[src/rtl/crc_fsk_pkg.sv]
// Shared constants and types for the CRC/FSK link.
// Holds frame geometry, idle byte and the feeder FSM state enum.
package crc_fsk_pkg;

   localparam int         FRAME_SYMBOLS     = 16;
   localparam int         SYM_CNT_W         = 4;
   localparam logic [7:0] DEFAULT_IDLE_BYTE = 8'h00;

   typedef enum logic [1:0] {
      ST_OFF      = 2'd0,
      ST_RUN_IDLE = 2'd1,
      ST_RUN_DATA = 2'd2
   } tx_feed_state_t;

endpackage

[src/rtl/tx_byte_fifo.sv]
// Byte FIFO with wrap-bit pointers; head byte is shown combinationally.
// Push is ignored when full, pop is ignored when empty.
module tx_byte_fifo #(
   parameter int DEPTH = 8,
   parameter int PW    = $clog2(DEPTH) + 1
) (
   input  logic          i_clk,
   input  logic          i_rst,
   input  logic          i_push,
   input  logic          i_pop,
   input  logic [7:0]    i_wdata,
   output logic [7:0]    o_rdata,
   output logic          o_full,
   output logic          o_empty,
   output logic [PW-1:0] o_level
);

   logic [7:0]    r_mem [DEPTH];
   logic [PW-1:0] r_wptr;
   logic [PW-1:0] r_rptr;
   logic          w_do_push;
   logic          w_do_pop;

   assign o_full    = (r_wptr[PW-1] != r_rptr[PW-1]) &&
                      (r_wptr[PW-2:0] == r_rptr[PW-2:0]);
   assign o_empty   = (r_wptr == r_rptr);
   assign o_level   = r_wptr - r_rptr;
   assign o_rdata   = r_mem[r_rptr[PW-2:0]];
   assign w_do_push = i_push && !o_full;
   assign w_do_pop  = i_pop && !o_empty;

   // Pointer advance; reset discards all contents.
   always_ff @(posedge i_clk or posedge i_rst) begin
      if (i_rst) begin
         r_wptr <= '0;
         r_rptr <= '0;
      end else begin
         if (w_do_push) r_wptr <= r_wptr + PW'(1);
         if (w_do_pop)  r_rptr <= r_rptr + PW'(1);
      end
   end

   // Storage write; contents need no reset.
   always_ff @(posedge i_clk) begin
      if (w_do_push) r_mem[r_wptr[PW-2:0]] <= i_wdata;
   end

endmodule

[src/rtl/tx_frame_feeder.sv]
// One byte per 16-symbol frame to the CRC encoder, fed from a FIFO.
// Optional frame statistics with TX_FEEDER_STATS_EN.
module tx_frame_feeder
   import crc_fsk_pkg::*;
#(
   parameter int         DEPTH     = 8,
   parameter logic [7:0] IDLE_BYTE = DEFAULT_IDLE_BYTE
) (
   input  logic                   sys_clk,
   input  logic                   reset,
   input  logic [SYM_CNT_W-1:0]   sign_cnt,
   input  logic                   tx_en,
   input  logic                   wr_valid,
   input  logic [7:0]             wr_data,
   output logic                   wr_ready,
   output logic [7:0]             tx_data,
   output logic                   tx_data_valid,
   output logic                   frame_start,
   output logic [$clog2(DEPTH):0] fifo_level
`ifdef TX_FEEDER_STATS_EN
   ,
   output logic [15:0]            data_frames,
   output logic [15:0]            idle_frames
`endif
);

   localparam int LW = $clog2(DEPTH) + 1;

   tx_feed_state_t       r_state;
   tx_feed_state_t       w_state_nxt;
   logic [SYM_CNT_W-1:0] r_sign_cnt_q;
   logic [7:0]           r_tx_data;
   logic                 r_tx_valid;
   logic                 r_frame_start;
   logic [7:0]           w_data_nxt;
   logic                 w_valid_nxt;
   logic                 w_boundary;
   logic                 w_push;
   logic                 w_pop;
   logic                 w_full;
   logic                 w_empty;
   logic [7:0]           w_head;
   logic [LW-1:0]        w_level;

   assign w_boundary    = (sign_cnt == '0) && (r_sign_cnt_q != '0);
   assign w_push        = wr_valid && !w_full;
   assign wr_ready      = !w_full;
   assign tx_data       = r_tx_data;
   assign tx_data_valid = r_tx_valid;
   assign frame_start   = r_frame_start;
   assign fifo_level    = w_level;

   tx_byte_fifo #(
      .DEPTH (DEPTH),
      .PW    (LW)
   ) u_fifo (
      .i_clk   (sys_clk),
      .i_rst   (reset),
      .i_push  (w_push),
      .i_pop   (w_pop),
      .i_wdata (wr_data),
      .o_rdata (w_head),
      .o_full  (w_full),
      .o_empty (w_empty),
      .o_level (w_level)
   );

   // Frame decision at each boundary: off, idle or pop a byte.
   always_comb begin
      w_state_nxt = r_state;
      w_pop       = 1'b0;
      w_data_nxt  = r_tx_data;
      w_valid_nxt = r_tx_valid;
      if (w_boundary) begin
         if (!tx_en) begin
            w_state_nxt = ST_OFF;
            w_data_nxt  = IDLE_BYTE;
            w_valid_nxt = 1'b0;
         end else if (!w_empty) begin
            w_state_nxt = ST_RUN_DATA;
            w_pop       = 1'b1;
            w_data_nxt  = w_head;
            w_valid_nxt = 1'b1;
         end else begin
            w_state_nxt = ST_RUN_IDLE;
            w_data_nxt  = IDLE_BYTE;
            w_valid_nxt = 1'b0;
         end
      end
   end

   // State, held frame outputs and symbol counter history.
   always_ff @(posedge sys_clk or posedge reset) begin
      if (reset) begin
         r_state       <= ST_OFF;
         r_sign_cnt_q  <= '0;
         r_tx_data     <= IDLE_BYTE;
         r_tx_valid    <= 1'b0;
         r_frame_start <= 1'b0;
      end else begin
         r_state       <= w_state_nxt;
         r_sign_cnt_q  <= sign_cnt;
         r_tx_data     <= w_data_nxt;
         r_tx_valid    <= w_valid_nxt;
         r_frame_start <= w_boundary;
      end
   end

`ifdef TX_FEEDER_STATS_EN
   logic [15:0] r_data_frames;
   logic [15:0] r_idle_frames;

   assign data_frames = r_data_frames;
   assign idle_frames = r_idle_frames;

   // Saturating per-boundary frame counters.
   always_ff @(posedge sys_clk or posedge reset) begin
      if (reset) begin
         r_data_frames <= '0;
         r_idle_frames <= '0;
      end else if (w_boundary) begin
         if (w_state_nxt == ST_RUN_DATA) begin
            if (r_data_frames != 16'hFFFF)
               r_data_frames <= r_data_frames + 16'd1;
         end else begin
            if (r_idle_frames != 16'hFFFF)
               r_idle_frames <= r_idle_frames + 16'd1;
         end
      end
   end
`endif

endmodule

[config.mk]
export PLATFORM = ihp-sg13g2
export DESIGN_NAME = tx_frame_feeder
export DESIGN_NICKNAME = d
export VERILOG_FILES = /design/src/rtl/crc_fsk_pkg.sv /design/src/rtl/tx_byte_fifo.sv /design/src/rtl/tx_frame_feeder.sv
export SDC_FILE = /design/constraint.sdc
export NUM_CORES = 1
export LEC_CHECK = 0
export BUFFER_PORTS_ARGS = -buffer_cell sg13g2_buf_2
export CELL_PAD_IN_SITES_DETAIL_PLACEMENT = 0
export CELL_PAD_IN_SITES_GLOBAL_PLACEMENT = 2
export CORE_ASPECT_RATIO = 0.6
export CORE_UTILIZATION = 41
export DETAILED_ROUTE_END_ITERATION = 12
export HOLD_SLACK_MARGIN = 0.12
export PLACE_DENSITY_LB_ADDON = 0.1
export SYNTH_ARGS = -nofsm -noshare
export SYNTH_HDL_FRONTEND = slang
export SYNTH_SLANG_ARGS = --single-unit
[constraint.sdc]
create_clock -name sys_clk -period 1.18 [get_ports sys_clk]
set_input_delay 0.177 -clock sys_clk [delete_from_list [all_inputs] [get_ports sys_clk]]
set_output_delay 0.177 -clock sys_clk [all_outputs]
set_load 0.05 [all_outputs]
Word-level counts from Yosys, hierarchy flattened. Memories as Yosys holds them, arrays and structs flattened. Index checks and enable logic that the tools add are counted.

Bits in latches: 0. Memory bits (read-only): 0. Register bits: 22. Output and inout bits: 15. Bits in writable memories: 64. Memories kept: 1.

Multipliers: 0. Equal/unequal tests: 3. Muxes and demuxes: 7. Bitwise gates (word level): 0. Reductions and logical operators: 9. Add/subtract/negate cells: 3. $lt $le $gt $ge: 0. Div/mod/pow operators: 0. Shift operators: 0.

Memories: u_fifo.r_mem (words 8, width 8, read ports 1, clocked after memory_dff 0, write ports 1, RTL line tx_byte_fifo.sv:18) `logic [7:0] r_mem [DEPTH];`.

Operator list (count): $mux W8 (2); $add A4 B1 Y4 const B (2); $logic_and A1 B1 Y1 (5); $mux W1 (5); $eq A4 B4 Y1 (1); $logic_not A4 Y1 (1); $reduce_bool A4 Y1 (1); $sub A4 B4 Y4 (1); $eq A3 B3 Y1 (1); $logic_not A1 Y1 (2); $ne A1 B1 Y1 (1).

Logic depth before layout (Yosys ltp).
Word-level depth: 7. Mapped depth: 7. Depth with buffers taken out: 5.

By module. Synthesis repeated with hierarchy kept, for this count alone.

Cells, all modules: 282. Area, all modules: 7381.0 um2.

Modules (own cells, without submodules): tx_byte_fifo (seq. area each 3527.2 um2, cells each 242, area each 6335.9 um2, instances 1); tx_frame_feeder (seq. area each 685.8 um2, cells each 40, area each 1045.1 um2, instances 1).

Worst setup path before layout. Ideal clock, no wire load.

Kind: flip-flop to output port. From: register u_fifo.r_rptr[0]. To: output port fifo_level[3]. Arrival time: 1.138 ns. Setup slack: -0.135 ns. Stages on the path, launching flop included: 7. Required time: 1.003 ns. Cell sequence: dfrbpq_1 buf_1 buf_2 nand2b_1 o21ai_1 a21oi_1 xnor2_1.

Cells in the longest elaborated chain, start to end: 1.

Ends and longest elaborated chain: from (decl) (RTL line tx_byte_fifo.sv:20) `logic [PW-1:0] r_rptr;`; from (signal assigned) (RTL line tx_byte_fifo.sv:39) `if (w_do_pop) r_rptr <= r_rptr + PW'(1);`; $sub A4 B4 Y4 (RTL line tx_byte_fifo.sv:27) `assign o_level = r_wptr - r_rptr;`; to (decl) (RTL line tx_frame_feeder.sv:19) `output logic [$clog2(DEPTH):0] fifo_level`.

No other way between the ends.

Worst setup path after layout.
From: register u_fifo.r_wptr[0]. To: output port fifo_level[2].

Cells in the longest elaborated chain, start to end: 1.

Ends and longest elaborated chain: from (decl) (RTL line tx_byte_fifo.sv:19) `logic [PW-1:0] r_wptr;`; from (signal assigned) (RTL line tx_byte_fifo.sv:38) `if (w_do_push) r_wptr <= r_wptr + PW'(1);`; $sub A4 B4 Y4 (RTL line tx_byte_fifo.sv:27).

No other way between the ends.

==> results_dict.tcl <==
set metrics [dict create \
    drive_gt1_share_pct 18.9 \
    grt_max_degree 17 \
    run_status "finished with violations" \
    cts.clk_slew.worst_paths_ps 30 \
    overflow 0 \
    hold_slack_ps 140 \
    rsz0062_at_grt "yes" \
    ys_warn_count 1 \
    dieArea_sq_um 28400 \
    htreeDepth 4 \
    worstPathArrival_ps 1130 \
    final_common_cell "dfrbpq_1" \
    violations "fanout limit, setup timing" \
    syn_area_sq_um 7220 \
    die_h_um 138 \
    multi_input_area_sq_um 2640 \
    cts_made_buffers 17 \
    layout_min_cycle_time_ps 1310 \
    fin_skew_ps 5.31 \
    worst_pin_slew_ps 328 \
    place.gp.congestion 0.454 \
    cts_tree "built" \
    p_comb_share_pct 31.0 \
    dpl_cell_area_sq_um 8060 \
    die_w_um 206 \
    cp-start-kind "flip-flop" \
    fp-row-count 26 \
    hold_path_class "in2reg" \
    end_kind "output pin" \
    nWellTaps 0 \
    post-place-ws_ps -60.1 \
    synthDistinctLibCells 26 \
    timing.slew.headroom_pct 86.9 \
    finalHoldViolCount 0 \
    antenna_found_initial 0 \
    drtPass1Iterations 4 \
    diodes 0 \
    fin_area_sq_um 9220 \
    synth_top_area_share_pct 58.3 \
    power_density_nw_per_um2 1450 \
    crit_type "reg2out" \
    max_freq_ghz 0.764 \
    maxSlewViolCount 0 \
    switching_share_pct 23.8 \
    grt_usage_pct 6.19 \
    ir_worst_vdd_uv 10500 \
    drtIter0Drc 138 \
    register_area_sq_um 4220 \
    ys_ff_latch 86 \
    ctsRootBufferMaster "buf_8" \
    leakagePower_nw 543 \
    ios 31 \
    drv_fanout 1 \
    clkPwrFrac_pct 22.2 \
    core_sq_um 16800 \
    clockBufferDepth 2 \
    maxCapViolCount 0 \
    avgViaCountPerCell 5.58 \
    synth_seq_area_share_pct 58.3 \
    critPathRequiredTime_ps 1000 \
    numClockSinks 86 \
    postSynthAreaPerCell_sq_um 26.2 \
    dp_hpwl_um 8960 \
    finalCritPeriodShare_pct 111 \
    routed_wl_um 12400 \
    drc 0 \
    setup_viol 65 \
    synthTopCellsByArea "dfrbpq_1, mux2_1, mux4_1" \
    tns_ps -2400 \
    internal_power_mw 10.2 \
    grt_pass1_vias 2725 \
    syn2layout_area_growth_pct 27.6 \
    vias 2429 \
    layout_common_cells "dfrbpq_1, mux2_1, tiehi" \
    n_fill_cell 892 \
    p_seq_share_pct 46.8 \
    netlist.top_cell.by_area "dfrbpq_1" \
    io_buffers 30 \
    fin_ws_ps -129 \
    p_sw_mw 3.19 \
    wl_per_cell_um 28.4 \
    grt_pass1_wl_um 19200 \
    clk_latency_ps 290 \
    critPathMaxFanout 2 \
    ant_nets 0 \
    fin_nets 443 \
    synth_cells 276 \
    initial_core_util_pct 43.0 \
]
## kinds of logic after synthesis
group,synth area share (%)
flops,58.3
buf+inv,5.12
xor+xnor,3.21
compound gates,2.39
mux,24.5
other cells,0.100
simple gates,6.35
## flip-flops by register name (all words and copies together), names as in the netlist
name	count
tx_data	8
r_sign_cnt_q	4
frame_start	1
u_fifo.r_rptr	4
u_fifo.r_wptr	4
tx_data_valid	1
u_fifo.r_mem	64
## through the flow
| step | util, % | instances | power [mW] |
|---|---|---|---|
| 4_1_cts | 54.2 | 430 | 13.4 |
| 2_1_floorplan | - | 339 | 9.13 |
| 5_1_grt | 54.9 | 435 | 14.0 |
| 6_report | 54.9 | 435 | 13.4 |
| 3_5_place_dp | 48.0 | 393 | 10.0 |
| 3_3_place_gp | 48.0 | 393 | 9.99 |
## worst max-delay path, cell delays in order (launching register included)
cell and delay, ps:
dfrbpq_2 190, buf_8 70, nand2b_1 90, o21ai_1 150, buf_1 110, xnor2_1 110
buf_8 120
## Yosys cell counts
library cell  instances
dfrbpq_1             86
tiehi                 1
buf_8                 8
nand4_1              10
buf_4                 2
and4_1                1
mux4_1               16
buf_16                1
buf_2                 4
and3_1                3
xor2_1                3
nor2b_1              13
buf_1                 6
o21ai_1              10
a21oi_1               9
nor2_1                1
mux2_1               64
nand2_1               9
inv_1                 5
or4_1                 1
and2_1                2
nand3_1               2
or2_1                 1
nor4_1                1
nand2b_1              4
xnor2_1              13
## final cells by class
cell class / instances / share of cell area, %
Clock buffer: 17 / 8.13
Tie cell: 64 / 5.04
Clock inverter: 10 / 0.590
Multi-Input combinational cell: 163 / 28.7
Inverter: 5 / 0.295
Sequential cell: 86 / 45.8
Timing Repair Buffer: 90 / 11.5
## worst paths after layout
path / start / to / cells past startpoint / slack (ps)
max: u_fifo.r_wptr[0] / fifo_level[2] / 6 / -130
min: wr_data[3] / u_fifo.r_mem[5][3] / 2 / 140
max reg2reg: u_fifo.r_wptr[0] / u_fifo.r_mem[5][6] / 9 / -80
min reg2reg: tx_data[5] / tx_data[5] / 2 / 290
max in group asynchronous: reset / u_fifo.r_wptr[3] / 3 / 710
min in group asynchronous: reset / u_fifo.r_rptr[1] / 2 / 250
## power groups by stage
stage / sequential, mW / combinational, mW / clock [mW]
after floorplan: 6.31 / 2.82 / 0
after global placement: 6.29 / 3.70 / 0
after detailed placement: 6.30 / 3.72 / 0
after CTS: 6.29 / 4.08 / 3.02
after global routing: 6.39 / 4.47 / 3.15
final: 6.26 / 4.14 / 2.97
## metal layers
metal	track usage, %	routed length [um]	vias up
Metal1	-	-	1318
Metal2	13.2	6090	1096
Metal3	11.5	6150	15
Metal4	0.186	132	0
Metal5	0	0	-
## repair_timing
| item | 4_1_cts | 5_1_grt |
|---|---|---|
| hold buffers | 7 | 0 |
| setup endpoints to repair | 18 | 77 |
| hold endpoints to repair | 10 | 0 |
| gates resized for setup | 16 | 14 |
| pin swaps | 6 | 6 |
| setup buffers | 3 | 5 |
Power figures use the tool's default switching activity.
